The PDK used here is IHP SG13G2 with a modified .lib file: the timing, capacitance and power values were changed, while the .lef, .gds and wire RC files are unchanged. All results below are for the modified .lib, and differ from what the original PDK gives.

### config.mk
export PLATFORM = ihp-sg13g2
export DESIGN_NAME = key_pulse_conditioner
export DESIGN_NICKNAME = d
export VERILOG_FILES = /design/src/rtl/key_pulse_conditioner.sv
export SDC_FILE = /design/constraint.sdc
export NUM_CORES = 1
export LEC_CHECK = 0
export BUFFER_PORTS_ARGS = -buffer_cell sg13g2_buf_2
export CAP_MARGIN = 20
export CORE_UTILIZATION = 63
export DETAILED_ROUTE_END_ITERATION = 7
export GPL_TIMING_DRIVEN = 0
export LIB_FILES = /design/modified/sg13g2_stdcell_typ_1p20V_25C.lib
export PLACE_DENSITY = 0.84
export SYNTH_ARGS = -nofsm -noshare
export SYNTH_HDL_FRONTEND = slang
export SYNTH_SLANG_ARGS = --single-unit
### constraint.sdc
create_clock -name clk -period 2.7 [get_ports clk]
set_input_delay 0.54 -clock clk [delete_from_list [all_inputs] [get_ports clk]]
set_output_delay 0.54 -clock clk [all_outputs]
set_load 0.02 [all_outputs]
### src/rtl/key_pulse_conditioner.sv
// Two independent push-button conditioners: 2-FF synchronizer, debounce FSM and a
// registered one-cycle pulse per confirmed press. Keys are active-low, outputs active-high.
module key_pulse_conditioner #(
  parameter int DEBOUNCE_CYCLES = 1_000_000,
  parameter int CNT_W           = $clog2(DEBOUNCE_CYCLES + 1)
) (
  input  logic clk,
  input  logic rst,
  input  logic key_start_n,
  input  logic key_stop_n,
  output logic start,
  output logic stop
);

  typedef enum logic [1:0] {
    IDLE = 2'd0,
    ARM  = 2'd1,
    DOWN = 2'd2,
    REL  = 2'd3
  } state_e;

  localparam logic [CNT_W-1:0] CNT_MAX = CNT_W'(DEBOUNCE_CYCLES - 1);

  logic [1:0] key_n;
  logic [1:0] pulse;

  assign key_n = {key_stop_n, key_start_n};
  assign start = pulse[0];
  assign stop  = pulse[1];

  for (genvar ch = 0; ch < 2; ch++) begin : g_ch
    logic             s1_q;
    logic             s2_q;
    state_e           state_q;
    state_e           state_d;
    logic [CNT_W-1:0] cnt_q;
    logic [CNT_W-1:0] cnt_d;
    logic             pulse_q;
    logic             pulse_d;

    // Synchronizer flops reset to the released level so reset never looks like a press.
    always_ff @(posedge clk or negedge rst) begin
      if (!rst) begin
        s1_q <= 1'b1;
        s2_q <= 1'b1;
      end else begin
        s1_q <= key_n[ch];
        s2_q <= s1_q;
      end
    end

    always_ff @(posedge clk or negedge rst) begin
      if (!rst) begin
        state_q <= IDLE;
        cnt_q   <= '0;
        pulse_q <= 1'b0;
      end else begin
        state_q <= state_d;
        cnt_q   <= cnt_d;
        pulse_q <= pulse_d;
      end
    end

    always_comb begin
      state_d = state_q;
      cnt_d   = cnt_q;
      unique case (state_q)
        IDLE: begin
          if (!s2_q) begin
            state_d = ARM;
            cnt_d   = '0;
          end
        end
        ARM: begin
          if (s2_q) begin
            state_d = IDLE;
          end else if (cnt_q == CNT_MAX) begin
            state_d = DOWN;
          end else begin
            cnt_d = cnt_q + CNT_W'(1);
          end
        end
        DOWN: begin
          if (s2_q) begin
            state_d = REL;
            cnt_d   = '0;
          end
        end
        REL: begin
          if (!s2_q) begin
            state_d = DOWN;
          end else if (cnt_q == CNT_MAX) begin
            state_d = IDLE;
          end else begin
            cnt_d = cnt_q + CNT_W'(1);
          end
        end
        default: state_d = IDLE;
      endcase
    end

    // Pulse fires only on the qualifying ARM->DOWN transition.
    always_comb begin
      pulse_d = (state_q == ARM) && !s2_q && (cnt_q == CNT_MAX);
    end

    assign pulse[ch] = pulse_q;
  end

endmodule
### ihp-sg13g2_excerpts/config.mk
# Some lines of ihp-sg13g2/config.mk
# A value set with ?= is a default, which the design's own settings replace.
export DONT_USE_CELLS += \
sg13g2_lgcp_1 \
sg13g2_sighold \
sg13g2_slgcp_1 \
sg13g2_dfrbp_2
export CORE_MARGIN ?= 17.5
export PLACE_DENSITY ?= 0.65
export MIN_ROUTING_LAYER    ?= Metal2
export MAX_ROUTING_LAYER    ?= Metal5
### ihp-sg13g2_excerpts/tech.lef
# Some lines of ihp-sg13g2/lef/sg13g2_tech.lef
LAYER Metal2
  TYPE ROUTING ;
  DIRECTION VERTICAL ;
  PITCH 0.48 ;
  WIDTH 0.20 ;
END Metal2
LAYER Metal3
  TYPE ROUTING ;
  DIRECTION HORIZONTAL ;
  PITCH 0.42 ;
  WIDTH 0.20 ;
END Metal3
LAYER Metal4
  TYPE ROUTING ;
  DIRECTION VERTICAL ;
  PITCH 0.48 ;
  WIDTH 0.20 ;
END Metal4
LAYER Metal5
  TYPE ROUTING ;
  DIRECTION HORIZONTAL ;
  PITCH 0.42 ;
  WIDTH 0.20 ;
END Metal5
# Some lines of ihp-sg13g2/lef/sg13g2_stdcell.lef
SITE CoreSite
  CLASS CORE ;
  SIZE 0.48 BY 3.78 ;
END CoreSite
### ihp-sg13g2_excerpts/setRC.tcl
# Some lines of ihp-sg13g2/setRC.tcl
# Resistance in kohm and capacitance in pF, per um of wire. Final timing uses extracted values instead.
set_layer_rc -layer Metal2 -resistance 2.53519E-03 -capacitance 1.69121E-04
set_layer_rc -layer Metal3 -resistance 1.54329E-03 -capacitance 1.82832E-04
set_layer_rc -layer Metal4 -resistance 6.31424E-04 -capacitance 1.66454E-04
set_layer_rc -layer Metal5 -resistance 6.84051E-04 -capacitance 8.57431E-05
set_wire_rc -signal -resistance 2.07259E-03 -capacitance 1.73072E-04
set_wire_rc -clock -resistance 2.48603E-03 -capacitance 1.44812E-04
### ihp-sg13g2_excerpts/modified/cells.lib
/* modified .lib: these are not the original PDK's values */
/* Excerpt of the modified library that the flow read. It holds, for a selection of cell families,
   the type with the most total area after synthesis (run 1). Some cells of the worst setup path
   after synthesis (run 1) are included. Delay tables are given for some arcs of that path, cut to
   the rows and columns near its slews and loads. Of an arc's conditions, only those that set its
   delay on the path are kept. The other tables are samples, cut to their first index points.
   Everything else is left out. */
/* /design/modified/sg13g2_stdcell_typ_1p20V_25C.lib (modified) */
library (sg13g2_stdcell_typ_1p20V_25C) {
  delay_model : table_lookup;
  capacitive_load_unit (1,pf);
  leakage_power_unit : "1pW";
  time_unit : "1ns";
  voltage_unit : "1V";
  input_threshold_pct_fall : 50;
  input_threshold_pct_rise : 50;
  nom_voltage : 1.2;
  output_threshold_pct_fall : 50;
  output_threshold_pct_rise : 50;
  slew_lower_threshold_pct_fall : 20;
  slew_lower_threshold_pct_rise : 20;
  slew_upper_threshold_pct_fall : 80;
  slew_upper_threshold_pct_rise : 80;
  power_lut_template (POWER_7x7ds1) {
    variable_1 : input_transition_time;
    variable_2 : total_output_net_capacitance;
  }
  lu_table_template (TIMING_DELAY_7x7ds1) {
    variable_1 : input_net_transition;
    variable_2 : total_output_net_capacitance;
  }
  power_lut_template (passive_POWER_7x1ds1) {
    variable_1 : input_transition_time;
  }
  cell (sg13g2_a21oi_1) {
    area : 9.072;
    cell_leakage_power : 101.885;
    pin (Y) {
      direction : "output";
      function : "!((A1*A2)+B1)";
      timing () {
        related_pin : "A1";
        timing_sense : negative_unate;
        timing_type : combinational;
        cell_rise (TIMING_DELAY_7x7ds1) {
          index_1 ("0.0186, 0.0966, 0.174");
          index_2 ("0.001, 0.0234, 0.039");
          values ( \
            "0.050663, 0.192999, 0.290235", \
            "0.0784596, 0.228055, 0.325749", \
            "0.0936755, 0.257528, 0.356465" \
          );
        }
      }
    }
    pin (A1) {
      direction : "input";
      capacitance : 0.00379754;
    }
    pin (A2) {
      direction : "input";
      capacitance : 0.00384236;
    }
    pin (B1) {
      direction : "input";
      capacitance : 0.00362665;
    }
  }
  cell (sg13g2_and4_1) {
    area : 14.5152;
    cell_leakage_power : 236.978;
    pin (X) {
      direction : "output";
      function : "(A*B*C*D)";
      timing () {
        related_pin : "A";
        timing_sense : positive_unate;
        timing_type : combinational;
        cell_rise (TIMING_DELAY_7x7ds1) {
          index_1 ("0.0186, 0.0966");
          index_2 ("0.001, 0.0234, 0.039");
          values ( \
            "0.127437, 0.220248, 0.271284", \
            "0.161123, 0.254703, 0.305648" \
          );
        }
      }
    }
    pin (A) {
      direction : "input";
      capacitance : 0.00289112;
    }
    pin (B) {
      direction : "input";
      capacitance : 0.00304486;
    }
    pin (C) {
      direction : "input";
      capacitance : 0.00303925;
    }
    pin (D) {
      direction : "input";
      capacitance : 0.00304896;
    }
  }
  cell (sg13g2_buf_1) {
    area : 7.2576;
    cell_leakage_power : 103.698;
    pin (X) {
      direction : "output";
      function : "A";
      timing () {
        related_pin : "A";
        timing_sense : positive_unate;
        timing_type : combinational;
        cell_rise (TIMING_DELAY_7x7ds1) {
          index_1 ("0.0186, 0.0966");
          index_2 ("0.001, 0.0234, 0.039");
          values ( \
            "0.055665, 0.129153, 0.177958", \
            "0.0929312, 0.167135, 0.21602" \
          );
        }
      }
    }
    pin (A) {
      direction : "input";
      capacitance : 0.00212759;
    }
  }
  cell (sg13g2_dfrbpq_1) {
    area : 48.9888;
    cell_leakage_power : 678.986;
    pin (Q) {
      direction : "output";
      function : "IQ";
      timing () {
        related_pin : "CLK";
        timing_sense : non_unate;
        timing_type : rising_edge;
        cell_rise (TIMING_DELAY_7x7ds1) {
          index_1 ("0.0186, 0.0966");
          index_2 ("0.001, 0.0234");
          values ( \
            "0.159438, 0.225987", \
            "0.197761, 0.264896" \
          );
        }
      }
    }
    pin (CLK) {
      direction : "input";
      capacitance : 0.0026312;
      internal_power () {
        rise_power (passive_POWER_7x1ds1) {
          index_1 ("0.0186, 0.0966, 0.174");
          values ( \
            "0.00994212, 0.00959445, 0.00961821" \
          );
        }
      }
    }
    pin (D) {
      direction : "input";
      capacitance : 0.00134864;
    }
    pin (RESET_B) {
      direction : "input";
      capacitance : 0.00483233;
    }
    ff (IQ,IQN) {
      clear : "RESET_B'";
      clocked_on : "CLK";
      next_state : "D";
    }
  }
  cell (sg13g2_inv_1) {
    area : 5.4432;
    cell_leakage_power : 72.4537;
    pin (Y) {
      direction : "output";
      function : "!(A)";
      timing () {
        related_pin : "A";
        timing_sense : negative_unate;
        timing_type : combinational;
        cell_rise (TIMING_DELAY_7x7ds1) {
          index_1 ("0.0186, 0.0966");
          index_2 ("0.001, 0.0234");
          values ( \
            "0.0205647, 0.0848969", \
            "0.0398334, 0.127379" \
          );
        }
      }
    }
    pin (A) {
      direction : "input";
      capacitance : 0.00369901;
    }
  }
  cell (sg13g2_mux2_1) {
    area : 18.144;
    cell_leakage_power : 300.534;
    pin (X) {
      direction : "output";
      function : "(!S*A0)+(S*A1)";
      timing () {
        related_pin : "A0";
        timing_sense : positive_unate;
        timing_type : combinational;
        cell_rise (TIMING_DELAY_7x7ds1) {
          index_1 ("0.0186, 0.0966");
          index_2 ("0.001, 0.0234");
          values ( \
            "0.0886492, 0.167891", \
            "0.128499, 0.208114" \
          );
        }
      }
    }
    pin (A0) {
      direction : "input";
      capacitance : 0.00261372;
    }
    pin (A1) {
      direction : "input";
      capacitance : 0.00271153;
    }
    pin (S) {
      direction : "input";
      capacitance : 0.00474729;
    }
  }
  cell (sg13g2_nand3_1) {
    area : 9.072;
    cell_leakage_power : 95.9033;
    pin (Y) {
      direction : "output";
      function : "!(A*B*C)";
    }
    pin (A) {
      direction : "input";
      capacitance : 0.00273578;
    }
    pin (B) {
      direction : "input";
      capacitance : 0.00285902;
    }
    pin (C) {
      direction : "input";
      capacitance : 0.00283021;
    }
  }
  cell (sg13g2_nand4_1) {
    area : 10.8864;
    pin (Y) {
      direction : "output";
      function : "!(A*B*C*D)";
      timing () {
        related_pin : "C";
        timing_sense : negative_unate;
        timing_type : combinational;
        cell_fall (TIMING_DELAY_7x7ds1) {
          index_1 ("0.0186, 0.0966, 0.174");
          index_2 ("0.001, 0.0234");
          values ( \
            "0.119576, 0.388242", \
            "0.158308, 0.433524", \
            "0.185372, 0.472887" \
          );
        }
      }
    }
    pin (A) {
      direction : "input";
      capacitance : 0.00272748;
    }
    pin (B) {
      direction : "input";
      capacitance : 0.00285982;
    }
    pin (C) {
      direction : "input";
      capacitance : 0.00287762;
    }
    pin (D) {
      direction : "input";
      capacitance : 0.00284937;
    }
  }
  cell (sg13g2_nor2_1) {
    area : 7.2576;
    cell_leakage_power : 74.6312;
    pin (Y) {
      direction : "output";
      function : "!(A+B)";
      internal_power () {
        related_pin : "B";
        rise_power (POWER_7x7ds1) {
          index_1 ("0.0186, 0.0966, 0.174");
          index_2 ("0.001, 0.0234");
          values ( \
            "0.00218997, 0.00259958", \
            "0.00210819, 0.00235125", \
            "0.00225926, 0.00232957" \
          );
        }
      }
    }
    pin (A) {
      direction : "input";
      capacitance : 0.00370963;
    }
    pin (B) {
      direction : "input";
      capacitance : 0.00356125;
    }
  }
  cell (sg13g2_nor4_2) {
    area : 21.7728;
    pin (Y) {
      direction : "output";
      function : "!(A+B+C+D)";
      timing () {
        related_pin : "B";
        timing_sense : negative_unate;
        timing_type : combinational;
        cell_rise (TIMING_DELAY_7x7ds1) {
          index_1 ("0.174, 0.3294, 0.6408");
          index_2 ("0.001, 0.0468");
          values ( \
            "0.142353, 0.411976", \
            "0.164194, 0.450631", \
            "0.190547, 0.519405" \
          );
        }
      }
    }
    pin (A) {
      direction : "input";
      capacitance : 0.00702583;
    }
    pin (B) {
      direction : "input";
      capacitance : 0.00697494;
    }
    pin (C) {
      direction : "input";
      capacitance : 0.00691991;
    }
    pin (D) {
      direction : "input";
      capacitance : 0.00675144;
    }
  }
  cell (sg13g2_o21ai_1) {
    area : 9.072;
    cell_leakage_power : 132.972;
    pin (Y) {
      direction : "output";
      function : "!((A1+A2)*B1)";
      timing () {
        related_pin : "A2";
        timing_sense : negative_unate;
        timing_type : combinational;
        cell_rise (TIMING_DELAY_7x7ds1) {
          index_1 ("0.0966, 0.174");
          index_2 ("0.001, 0.0234");
          values ( \
            "0.139757, 0.400667", \
            "0.172582, 0.456004" \
          );
        }
      }
    }
    pin (A1) {
      direction : "input";
      capacitance : 0.00357384;
    }
    pin (A2) {
      direction : "input";
      capacitance : 0.00354104;
    }
    pin (B1) {
      direction : "input";
      capacitance : 0.00340221;
    }
  }
  cell (sg13g2_or4_1) {
    area : 14.5152;
    cell_leakage_power : 170.029;
    pin (X) {
      direction : "output";
      function : "(A+B+C+D)";
      timing () {
        related_pin : "A";
        timing_sense : positive_unate;
        timing_type : combinational;
        cell_rise (TIMING_DELAY_7x7ds1) {
          index_1 ("0.0186, 0.0966");
          index_2 ("0.001, 0.0234");
          values ( \
            "0.0925435, 0.187952", \
            "0.151563, 0.246762" \
          );
        }
      }
    }
    pin (A) {
      direction : "input";
      capacitance : 0.00305366;
    }
    pin (B) {
      direction : "input";
      capacitance : 0.00294664;
    }
    pin (C) {
      direction : "input";
      capacitance : 0.00290798;
    }
    pin (D) {
      direction : "input";
      capacitance : 0.0028111;
    }
  }
  cell (sg13g2_xor2_1) {
    area : 14.5152;
    cell_leakage_power : 292.011;
    pin (X) {
      direction : "output";
      function : "(A^B)";
      timing () {
        related_pin : "B";
        timing_sense : positive_unate;
        timing_type : combinational;
        when : "!A";
        cell_fall (TIMING_DELAY_7x7ds1) {
          index_1 ("0.0966, 0.174, 0.3294");
          index_2 ("0.001, 0.0234, 0.039");
          values ( \
            "0.168267, 0.261801, 0.315039", \
            "0.200149, 0.296037, 0.349913", \
            "0.24535, 0.345918, 0.399895" \
          );
        }
      }
      internal_power () {
        related_pin : "B";
        rise_power (POWER_7x7ds1) {
          index_1 ("0.0186, 0.0966");
          index_2 ("0.001, 0.0234");
          values ( \
            "0.00964801, 0.00907952", \
            "0.00870185, 0.00862647" \
          );
        }
      }
    }
    pin (A) {
      direction : "input";
      capacitance : 0.00804338;
    }
    pin (B) {
      direction : "input";
      capacitance : 0.00718985;
    }
  }
}
(results with the modified .lib)
# ---- Use of the excerpt's cells after synthesis (run 1)
# lib_cell n area_um2
set synth_cell_usage {}
lappend synth_cell_usage {dfrbpq_1 50 2449.4}
lappend synth_cell_usage {xor2_1 18 261.3}
lappend synth_cell_usage {nor2_1 33 239.5}
lappend synth_cell_usage {o21ai_1 22 199.6}
lappend synth_cell_usage {nand3_1 15 136.1}
lappend synth_cell_usage {nand4_1 12 130.6}
lappend synth_cell_usage {inv_1 17 92.5}
lappend synth_cell_usage {and4_1 6 87.1}
lappend synth_cell_usage {a21oi_1 9 81.6}
lappend synth_cell_usage {buf_1 6 43.5}
lappend synth_cell_usage {or4_1 3 43.5}
lappend synth_cell_usage {mux2_1 2 36.3}
lappend synth_cell_usage {nor4_2 1 21.8}
lappend synth_cell_usage {{types not in the excerpt (16)} 85 821.9}
lappend synth_cell_usage {{all cells} 279 4644.8}

# ---- Cell delays on the worst setup path before layout (run 1)
# No wires, ideal clock.
dict set report synth_launch {
  kind {register to register}
  launch_clock_arrival_ns 0.0000
}
# lib_cell pins edges input_transition_ns fanout load_cap_pF cell_delay_ns out_arrival_ns
set synth_path_arcs {}
lappend synth_path_arcs {dfrbpq_1 CLK->Q rise->rise 0.0000 4 0.0124 0.1841 0.1841}
lappend synth_path_arcs {nand4_1 C->Y rise->fall 0.0622 5 0.0216 0.3911 0.5752}
lappend synth_path_arcs {nor4_2 B->Y fall->rise 0.4012 8 0.0231 0.3130 0.8882}
lappend synth_path_arcs {nand3_1 A->Y rise->fall 0.2657 1 0.0071 0.2264 1.1147}
lappend synth_path_arcs {xor2_1 B->X fall->fall 0.1826 1 0.0033 0.2127 1.3274}
lappend synth_path_arcs {o21ai_1 A2->Y fall->rise 0.1034 1 0.0013 0.1466 1.4740}
dict set report synth_path_end {
  arrival_ns 1.4740
  required_time_ns 2.5551
  slack_ns 1.0811
}

(results with the modified .lib)
==> results of run 1 <==
==> state kept, by name, summed over array words and instances, names as in the netlist <==
register and flops:
g_ch.s1_q 2, g_ch.cnt_q 40, g_ch.state_q 4, start 1
g_ch.s2_q 2, stop 1
==> worst max-delay path, delay by kind of cell, from the launching register on <==
family        cells  cell delay, ps
flops             1             240
simple gates      4            1080
xor+xnor          1             230
buf+inv           2             370
==> cells by family after synthesis <==
family                    after synthesis
AOI/OAI and AO/OA                      33
xor gates and xnor gates               23
muxes                                   2
DFF                                    50
and+or+nand+nor                       144
buffers and inverters                  27
==> power by group through the flow <==
stage | Combinational [mW] | Sequential [mW] | Clock, mW
3_3_place_gp | 0.0462 | 0.939 | 0
2_1_floorplan | 0.0313 | 0.937 | 0
5_1_grt | 0.0580 | 0.926 | 0.349
4_1_cts | 0.0519 | 0.925 | 0.322
3_5_place_dp | 0.0517 | 0.939 | 0
6_report | 0.0517 | 0.926 | 0.315
==> through the flow <==
stage | cells | setup WS, ps
after floorplan | 279 | 1080
after global placement | 284 | 774
after detailed placement | 297 | 681
after CTS | 312 | 669
after global routing | 312 | 483
final | 312 | 654
==> routing by layer <==
layer   vias up  share of wire, %
Metal1     1056                 -
Metal2      903                51
Metal3       63                45
Metal4        0               3.9
Metal5        -                 0
==> layout make-up <==
cell class / instances / share of cell area (%)
flip-flops and latches: 50 / 49.3
multi-input cells: 202 / 40.5
clock buffers: 15 / 3.72
repair buffers: 18 / 2.81
inverters: 17 / 1.86
plain buffers: 10 / 1.83
==> final timing paths <==
| check | to | slack [ps] | cells past startpoint |
|---|---|---|---|
| worst min-delay path | g_ch[0].s2_q | 200 | 0 |
| worst max register to register | g_ch[1].cnt_q[18] | 650 | 7 |
| worst min register to register | g_ch[0].s2_q | 200 | 0 |
| min in group asynchronous | g_ch[0].cnt_q[8] | 620 | 2 |
| worst max-delay path | g_ch[1].cnt_q[18] | 650 | 7 |
| max in group asynchronous | g_ch[1].cnt_q[13] | 1710 | 3 |
==> cell usage in the layout (no fill, tap or decap), drive strengths merged, types with 6 or more instances in the layout <==
cell / count
dfrbpq: 50
buf: 43
nor2: 33
o21ai: 22
nand2: 18
xor2: 18
inv: 17
nand3: 15
nand2b: 12
nor3: 12
nand4: 12
a21oi: 9
nor2b: 8
nor4: 8
and4: 6
and2: 6
==> impl_metrics.env, run 1 <==
export IMPL_cpMostUsedCell="nand4_1"
export IMPL_switchingPower_mw=0.198
export IMPL_rows=22
export IMPL_wl_per_cell_um=21.9
export IMPL_start_util_pct=65.4
export IMPL_fin_nets=312
export IMPL_syn_to_final_growth_pct=6.99
export IMPL_yosysTopAreaCellShare_pct=52.7
export IMPL_critical_path_max_fanout=8
export IMPL_total_power_mw=1.29
export IMPL_dpl_cell_area_um2=4780
export IMPL_h_tree_depth=3
export IMPL_rsz0062_at_grt="no"
export IMPL_worst_pin_slew_ps=595
export IMPL_coreArea_um2=7110
export IMPL_min_from="g_ch[0].s1_q"
export IMPL_seqCellArea_um2=2450
export IMPL_drt_first_iter_violations=70
export IMPL_design_area_um2=4970
export IMPL_yosysTopAreaCell="dfrbpq_1"
export IMPL_min_period_ps=2050
export IMPL_crit_chain="nand4_1, nor3_1, buf_2, buf_1, nand4_1, xor2_1, nor2_1"
export IMPL_startpoint_type="flop"
export IMPL_fin_util_pct=69.9
export IMPL_slowest_delay_ps=430
export IMPL_slew_headroom_pct=76.3
export IMPL_synth_warnings=1
export IMPL_gp_congestion=0.452
export IMPL_fin_crit_sh_pct=75.8
export IMPL_cts_made_buffers=9
export IMPL_detailroute_wirelength_metal4_um=266
export IMPL_num_vias=2022
export IMPL_n_tap_cell=0
export IMPL_path_class="flop to flop"
export IMPL_cellPowerDensity_nw_per_um2=260
export IMPL_final_max_slew_viol_count=0
export IMPL_required_ps=2830
export IMPL_synth_seq_cells=50
export IMPL_pin_count=6
export IMPL_ctsLongestPathBuffers=2
export IMPL_setup_tns_ps=0
export IMPL_crit_slowest_cell="nand4_1"
export IMPL_cts_setup_buffers=0
export IMPL_report_final_setup_viol=0
export IMPL_synth_comb_area_leader="simple AND/OR/NAND/NOR gates"
export IMPL_drv_cap=0
export IMPL_dieArea_um2=14600
export IMPL_synth_avg_cell_area_um2=16.6
export IMPL_power_frac_clock_pct=24.4
export IMPL_drive_gt1_share_pct=8.33
export IMPL_crit_arrival_ps=2180
export IMPL_io_buffers=5
export IMPL_fin_skew_ps=5.73
export IMPL_clk_latency_ps=260
export IMPL_ir_drop_uv=1510
export IMPL_synth_simple_gate_area_share_pct=28.8
export IMPL_cts_resized=0
export IMPL_grt_pass1_vias=1990
export IMPL_top_usage_layer="Metal2"
export IMPL_drc=0
export IMPL_wl_metal3_mm=3.07
export IMPL_dp_hpwl_mm=4.98
export IMPL_grt_use_total_pct=7.04
export IMPL_worst_hold_slack_ps=202
export IMPL_reg2reg_from="g_ch[1].cnt_q[2]"
export IMPL_p_leak_nw=168
export IMPL_clkTransAtPathRegs_ps=50
export IMPL_synth_xor_area_share_pct=7.19
export IMPL_combPwrFrac_pct=4.0
export IMPL_grt_max_degree=9
export IMPL_grt_use_metal2_pct=18.3
export IMPL_ys_top_cells_by_count="50 x dfrbpq_1, 33 x nor2_1, 22 x o21ai_1"
export IMPL_cts_sinks=50
export IMPL_first_pass_iters=4
export IMPL_fmax_mhz=489
export IMPL_postRouteAntennaNets=0
export IMPL_crit_start="g_ch[1].cnt_q[2]"
export IMPL_synth_main_ff_cell="dfrbpq_1"
export IMPL_synthMuxAreaShare_pct=0.781
export IMPL_fp_dieW_um=121
export IMPL_yosysSeqAreaShare_pct=52.7
export IMPL_status="complete, no violations"
export IMPL_finalHoldViolCount=0
export IMPL_synth_compound_area_share_pct=6.56
export IMPL_crit_path_end_kind="flop"
export IMPL_routed_via_density=6.48
export IMPL_ctsHoldBuffers=0
export IMPL_hold_path_class="flop to flop"
export IMPL_metal3_usage_pct=10.8
export IMPL_antenna_found_initial=0
export IMPL_fillers=315
export IMPL_drv_fanout=0
export IMPL_internal_power_mw=1.09
export IMPL_diodes=0
export IMPL_metal4_usage_pct=0
export IMPL_syn_nets=283
export IMPL_syn_inst=279
export IMPL_metal2_length_mm=3.50
export IMPL_cts_root_buf="buf_4"
export IMPL_sw_frac_of_total_pct=15.3
export IMPL_synth_area_um2=4640
export IMPL_multi_input_area_um2=2010
export IMPL_yosysUniqueCellTypes=29
export IMPL_p_seq_share_pct=71.6
export IMPL_cts_tree="built"
export IMPL_grt_pass1_wl_mm=11.6
export IMPL_dieHeight_um=121
export IMPL_synthTopCellsByArea="dfrbpq_1 53%, xor2_1 5.6%, nor2_1 5.2%"
export IMPL_grt_remaining_overflow=0
export IMPL_yosysMostFrequentCell="dfrbpq_1"
export IMPL_routed_wl_mm=6.83
Power figures use the tool's default switching activity.
==> run 2: changes to the inputs <==
- ABC_AREA: default -> 1
- CORE_UTILIZATION: 63 -> 61
- PLACE_DENSITY: 0.84 -> 0.82
- clock period: 2.7 -> 1.9 ns (I/O delays scaled with it)
(results with the modified .lib)
==> impl_metrics.env, run 2 <==
export IMPL_drv_fanout=0
export IMPL_wl_per_cell_um=18.1
export IMPL_internal_power_mw=1.56
export IMPL_ctsLongestPathBuffers=2
export IMPL_min_from="g_ch[1].s1_q"
export IMPL_coreArea_um2=7110
export IMPL_grt_pass1_vias=1922
export IMPL_fp_dieW_um=121
export IMPL_routed_wl_mm=6.54
export IMPL_cts_root_buf="buf_4"
export IMPL_cts_sinks=50
export IMPL_yosysTopAreaCellShare_pct=54.6
export IMPL_fin_crit_sh_pct=104
export IMPL_drt_first_iter_violations=111
export IMPL_synth_seq_cells=50
export IMPL_synthTopCellsByArea="dfrbpq_1 55%, nor2_1 11%, inv_1 7.4%"
export IMPL_drive_gt1_share_pct=18.0
export IMPL_rsz0062_at_grt="yes"
export IMPL_first_pass_iters=4
export IMPL_multi_input_area_um2=1730
export IMPL_report_final_setup_viol=5
export IMPL_yosysMostFrequentCell="nor2_1"
export IMPL_wl_metal3_mm=2.80
export IMPL_worst_slack_ps=-84.7
export IMPL_cts_made_buffers=9
export IMPL_switchingPower_mw=0.286
export IMPL_cts_tree="built"
export IMPL_synth_avg_cell_area_um2=15.2
export IMPL_seqCellArea_um2=2460
export IMPL_routed_via_density=5.50
export IMPL_num_vias=1992
export IMPL_drv_cap=0
export IMPL_start_util_pct=63.2
export IMPL_fillers=319
export IMPL_grt_remaining_overflow=0
export IMPL_drc=0
export IMPL_pin_count=6
export IMPL_postRouteAntennaNets=0
export IMPL_p_seq_share_pct=71.0
export IMPL_top_register="g_ch.cnt_q"
export IMPL_crit_path_end_kind="flop"
export IMPL_fin_skew_ps=9.40
export IMPL_final_max_slew_viol_count=0
export IMPL_final_common_cell="nor2_1"
export IMPL_diodes=0
export IMPL_worst_pin_slew_ps=293
export IMPL_sw_frac_of_total_pct=15.5
export IMPL_detailroute_wirelength_metal4_um=239
export IMPL_critical_path_max_fanout=3
export IMPL_syn_nets=300
export IMPL_top_regs="g_ch.cnt_q x40, g_ch.state_q x4"
export IMPL_rows=22
export IMPL_synth_warnings=1
export IMPL_antenna_found_initial=0
export IMPL_reg2reg_from="g_ch[1].cnt_q[1]"
export IMPL_n_tap_cell=0
export IMPL_yosysSeqAreaShare_pct=54.6
export IMPL_crit_arrival_ps=2110
export IMPL_violations="negative setup slack"
export IMPL_largest_reg_flops=40
export IMPL_slew_headroom_pct=88.3
export IMPL_syn_to_final_growth_pct=14.8
export IMPL_synth_main_ff_cell="dfrbpq_1"
export IMPL_synth_area_um2=4490
export IMPL_startpoint_type="flop"
export IMPL_p_leak_nw=152
export IMPL_status="finished with violations"
export IMPL_min_period_ps=1980
export IMPL_clkTransAtPathRegs_ps=50
export IMPL_fmax_mhz=504
export IMPL_required_ps=2020
export IMPL_dp_hpwl_mm=4.48
export IMPL_grt_max_degree=9
export IMPL_hold_end="g_ch[1].s2_q"
export IMPL_path_class="flop to flop"
export IMPL_grt_pass1_wl_mm=10.4
export IMPL_grt_use_total_pct=6.26
export IMPL_dieHeight_um=121
export IMPL_preCtsSetupSlack_ps=-58.9
export IMPL_ir_drop_uv=2710
export IMPL_syn_inst=296
export IMPL_finalHoldViolCount=0
export IMPL_final_cell_mix="65 x nor2_1, 59 x inv_1, 46 x buf_1, 46 x dfrbpq_1, 30 x nor3_1"
export IMPL_r2r_setup_slack_ps=-80
export IMPL_yosysUniqueCellTypes=24
export IMPL_metal2_length_mm=3.50
export IMPL_ctsHoldBuffers=0
export IMPL_ys_top_cells_by_count="69 x nor2_1, 61 x inv_1, 50 x dfrbpq_1"
export IMPL_io_buffers=5
export IMPL_clk_latency_ps=260
export IMPL_gp_congestion=0.454
export IMPL_cellPowerDensity_nw_per_um2=359
export IMPL_combPwrFrac_pct=4.8
export IMPL_worstReg2RegEnd="g_ch[1].cnt_q[8]"
export IMPL_worstHoldPathCells=0
export IMPL_power_frac_clock_pct=24.1
export IMPL_reg2regPathDepth=17
export IMPL_fin_nets=362
export IMPL_hold_path_class="flop to flop"
export IMPL_setup_tns_ps=-160
export IMPL_h_tree_depth=3
export IMPL_yosysTopAreaCell="dfrbpq_1"
export IMPL_fin_util_pct=72.5
export IMPL_dieArea_um2=14600
run 2: changes by cell type in the layout (fill, tap and decap cells not counted), sizes merged, moves of 13 or more:
cell / before / now
buf: 43 / 70
inv: 17 / 63
o21ai: 22 / 9
nor2: 33 / 70
xor2: 18 / 0
nor3: 12 / 40
run 2: timing repair:
item / in CTS / in global routing
endpoints found under the setup margin: 8 / 26
setup buffers: 10 / 23
pin swaps: 7 / 18
resized for setup: 3 / 18
run 2: worst max-delay path: stages (launching register included):
cell,delay [ps]
dfrbpq_2,200
nand2_2,100
nor4_2,160
nand2_2,140
nor4_2,220
buf_1,130
buf_1,80
buf_1,90
buf_1,90
buf_1,80
buf_1,70
buf_1,70
buf_1,70
buf_1,70
buf_1,70
buf_1,80
nor2_1,40
nor3_1,80
run 2: stage by stage:
| stage | instances | instance area (um2) | power, mW | hold slack (ps) |
|---|---|---|---|---|
| floorplan | 296 | 4490 | 1.38 | 187 |
| global placement | 301 | 4530 | 1.40 | 188 |
| detailed placement | 316 | 4640 | 1.41 | 192 |
| CTS | 341 | 4920 | 1.85 | 207 |
| global route | 362 | 5150 | 1.91 | 213 |
| finish | 362 | 5150 | 1.85 | 205 |
run 2: area by class of cell:
type                       count  share of cell area (%)
buffer                         4                   0.880
clock buffer                  15                    3.59
inverter                      63                    6.80
multi-input combinational    179                    33.6
sequential                    50                    47.7
timing repair buffer          51                    7.46
run 2: layer usage:
| layer | share of wire [%] | track usage [%] | vias up |
|---|---|---|---|
| Metal1 | - | - | 1089 |
| Metal2 | 54 | 15.5 | 859 |
| Metal3 | 43 | 10.1 | 44 |
| Metal4 | 3.7 | 0 | 0 |
| Metal5 | 0 | 0 | - |
run 2: worst max path at each step:
stage | startpoint | cells after the start | end | slack [ps]
4_1_cts | g_ch[1].cnt_q[0] | 12 | g_ch[1].cnt_q[17] | 20
3_5_place_dp | g_ch[0].cnt_q[0] | 17 | g_ch[0].cnt_q[17] | -60
2_1_floorplan | g_ch[0].cnt_q[0] | 17 | g_ch[0].cnt_q[17] | 160
3_3_place_gp | g_ch[0].cnt_q[0] | 17 | g_ch[0].cnt_q[17] | -10
5_1_grt | g_ch[1].cnt_q[0] | 17 | g_ch[1].cnt_q[8] | -220
6_report | g_ch[1].cnt_q[1] | 17 | g_ch[1].cnt_q[8] | -80
run 2: kinds of logic after synthesis:
group	count (synthesis)	share of synthesized area [%]
flops	50	54.6
xor+xnor	2	0.647
simple gates	159	32.0
buf+inv	67	8.73
mux	2	0.808
compound gates	16	3.23
run 2: power groups by stage:
stage,clock network [mW],logic [mW],registers [mW]
after floorplan,0,0.0501,1.33
after global placement,0,0.0717,1.33
after detailed placement,0,0.0820,1.33
after CTS,0.461,0.0824,1.31
after global routing,0.494,0.0996,1.31
final,0.446,0.0894,1.31
==> run 3: changes to the inputs <==
- CELL_PAD_IN_SITES_DETAIL_PLACEMENT: default -> 1
- CELL_PAD_IN_SITES_GLOBAL_PLACEMENT: default -> 1
- CORE_UTILIZATION: 61 -> 49
- PLACE_DENSITY: 0.82 -> default
- PLACE_DENSITY_LB_ADDON: default -> 0.1
(results with the modified .lib)
==> impl_metrics.env, run 3 (synthesis results as in run 2) <==
export IMPL_combPwrFrac_pct=5.2
export IMPL_drive_gt1_share_pct=18.9
export IMPL_final_common_cell="nor2_1"
export IMPL_n_tap_cell=0
export IMPL_worst_slack_ps=-147
export IMPL_final_cell_mix="66 x nor2_1, 58 x buf_1, 57 x inv_1"
export IMPL_io_buffers=5
export IMPL_syn_to_final_growth_pct=17.5
export IMPL_dieHeight_um=131
export IMPL_fmax_mhz=489
export IMPL_r2r_setup_slack_ps=-150
export IMPL_ir_drop_uv=2650
export IMPL_first_pass_iters=6
export IMPL_dieArea_um2=17100
export IMPL_antenna_found_initial=0
export IMPL_dp_hpwl_mm=5.28
export IMPL_coreArea_um2=8620
export IMPL_clkTransAtPathRegs_ps=60
export IMPL_top_register="g_ch.cnt_q"
export IMPL_total_power_mw=1.86
export IMPL_preCtsSetupSlack_ps=-140
export IMPL_startpoint_type="flop"
export IMPL_diodes=0
export IMPL_fin_skew_ps=6.19
export IMPL_setup_tns_ps=-367
export IMPL_fin_nets=376
export IMPL_ctsHoldBuffers=0
export IMPL_drt_first_iter_violations=112
export IMPL_min_from="g_ch[1].s1_q"
export IMPL_hold_end="g_ch[1].s2_q"
export IMPL_worst_pin_slew_ps=301
export IMPL_grt_max_degree=9
export IMPL_path_class="flop to flop"
export IMPL_fp_dieW_um=131
export IMPL_multi_input_area_um2=1730
export IMPL_detailroute_wirelength_metal4_um=150
export IMPL_largest_reg_flops=40
export IMPL_grt_use_total_pct=6.27
export IMPL_worst_hold_slack_ps=203
export IMPL_cellPowerDensity_nw_per_um2=353
export IMPL_crit_start="g_ch[0].cnt_q[1]"
export IMPL_hold_path_class="flop to flop"
export IMPL_pin_count=6
export IMPL_rsz0062_at_grt="yes"
export IMPL_sw_frac_of_total_pct=16.0
export IMPL_drv_fanout=0
export IMPL_worstReg2RegEnd="g_ch[0].cnt_q[19]"
export IMPL_seqCellArea_um2=2460
export IMPL_h_tree_depth=3
export IMPL_report_final_setup_viol=4
export IMPL_p_seq_share_pct=70.4
export IMPL_wl_per_cell_um=21.4
export IMPL_postRouteAntennaNets=0
export IMPL_violations="negative setup slack"
export IMPL_reg2reg_from="g_ch[0].cnt_q[1]"
export IMPL_drc=0
export IMPL_gp_congestion=0.451
export IMPL_rows=24
export IMPL_cts_sinks=50
export IMPL_critical_path_max_fanout=3
export IMPL_grt_pass1_wl_mm=12.5
export IMPL_cts_tree="built"
export IMPL_start_util_pct=52.1
export IMPL_top_regs="g_ch.cnt_q x40, g_ch.state_q x4"
export IMPL_routed_via_density=5.59
export IMPL_p_leak_nw=190
export IMPL_clk_latency_ps=260
export IMPL_routed_wl_mm=8.03
export IMPL_power_frac_clock_pct=24.4
export IMPL_fin_crit_sh_pct=108
export IMPL_reg2regPathDepth=15
export IMPL_min_period_ps=2050
export IMPL_cts_root_buf="buf_4"
export IMPL_worstHoldPathCells=0
export IMPL_fillers=606
export IMPL_num_vias=2101
export IMPL_crit_path_end_kind="flop"
export IMPL_final_max_slew_viol_count=0
export IMPL_internal_power_mw=1.57
export IMPL_cts_made_buffers=9
export IMPL_slew_headroom_pct=88.0
export IMPL_drv_cap=0
export IMPL_finalHoldViolCount=0
export IMPL_crit_arrival_ps=2170
export IMPL_grt_remaining_overflow=0
export IMPL_metal2_length_mm=4.57
export IMPL_required_ps=2030
export IMPL_wl_metal3_mm=3.31
export IMPL_ctsLongestPathBuffers=2
export IMPL_grt_pass1_vias=2122
export IMPL_status="finished with violations"
export IMPL_switchingPower_mw=0.298
==> run 3: cell types whose count changed in the layout (fill, tap and decap cells not counted), sizes merged <==
cell / change
buf: +14
==> run 3: through the flow <==
stage | util (%) | instances | instance area, um2
6_report | 61.2 | 376 | 5270
4_1_cts | 57.4 | 344 | 4950
3_5_place_dp | 53.8 | 315 | 4640
5_1_grt | 61.2 | 376 | 5270
3_3_place_gp | 52.6 | 301 | 4530
2_1_floorplan | - | 296 | 4490
==> run 3: timing repair <==
| item | 4_1_cts | 5_1_grt |
|---|---|---|
| gates resized for setup | 5 | 24 |
| endpoints found under the setup margin | 16 | 28 |
| pin swaps | 13 | 27 |
| setup buffers | 14 | 34 |
==> run 3: power by group through the flow <==
stage / logic [mW] / registers, mW / clock network, mW
after floorplan: 0.0501 / 1.33 / 0
after global placement: 0.0740 / 1.33 / 0
after detailed placement: 0.0839 / 1.33 / 0
after CTS: 0.0851 / 1.31 / 0.469
after global routing: 0.110 / 1.31 / 0.511
final: 0.0974 / 1.31 / 0.455
==> run 3: layer usage <==
metal   part of all wire [%]  up-vias  global-route usage [%]
Metal1                     -     1119                       -
Metal2                    57      956                    15.8
Metal3                    41       26                    9.94
Metal4                   1.9        0                       0
Metal5                     0        -                       0
==> run 3: final cells by class <==
type,instances,share of cell area [%]
sequential,50,46.6
timing repair buffer,65,9.49
multi-input combinational,179,32.7
inverter,63,6.78
clock buffer,15,3.51
buffer,4,0.860
==> run 3: worst max-delay path, stage by stage, from the launching register on <==
cell	delay [ps]
dfrbpq_2	200
nand2_2	90
nor2b_2	70
nand2_2	110
nor2_2	80
inv_2	40
nor3_2	130
nand3_1	270
nor3_2	140
nand2_2	120
nor3_2	150
nand2_2	120
buf_2	120
nor3_2	120
nor2_1	60
nor3_1	80
==> run 3: how the worst max path moves through the flow <==
stage	slack (ps)	end	cells after the start
floorplan	160	g_ch[0].cnt_q[17]	17
global placement	-60	g_ch[1].cnt_q[19]	11
detailed placement	-140	g_ch[0].cnt_q[17]	17
CTS	-20	g_ch[0].cnt_q[17]	17
global route	-250	g_ch[0].cnt_q[19]	15
finish	-150	g_ch[0].cnt_q[19]	15
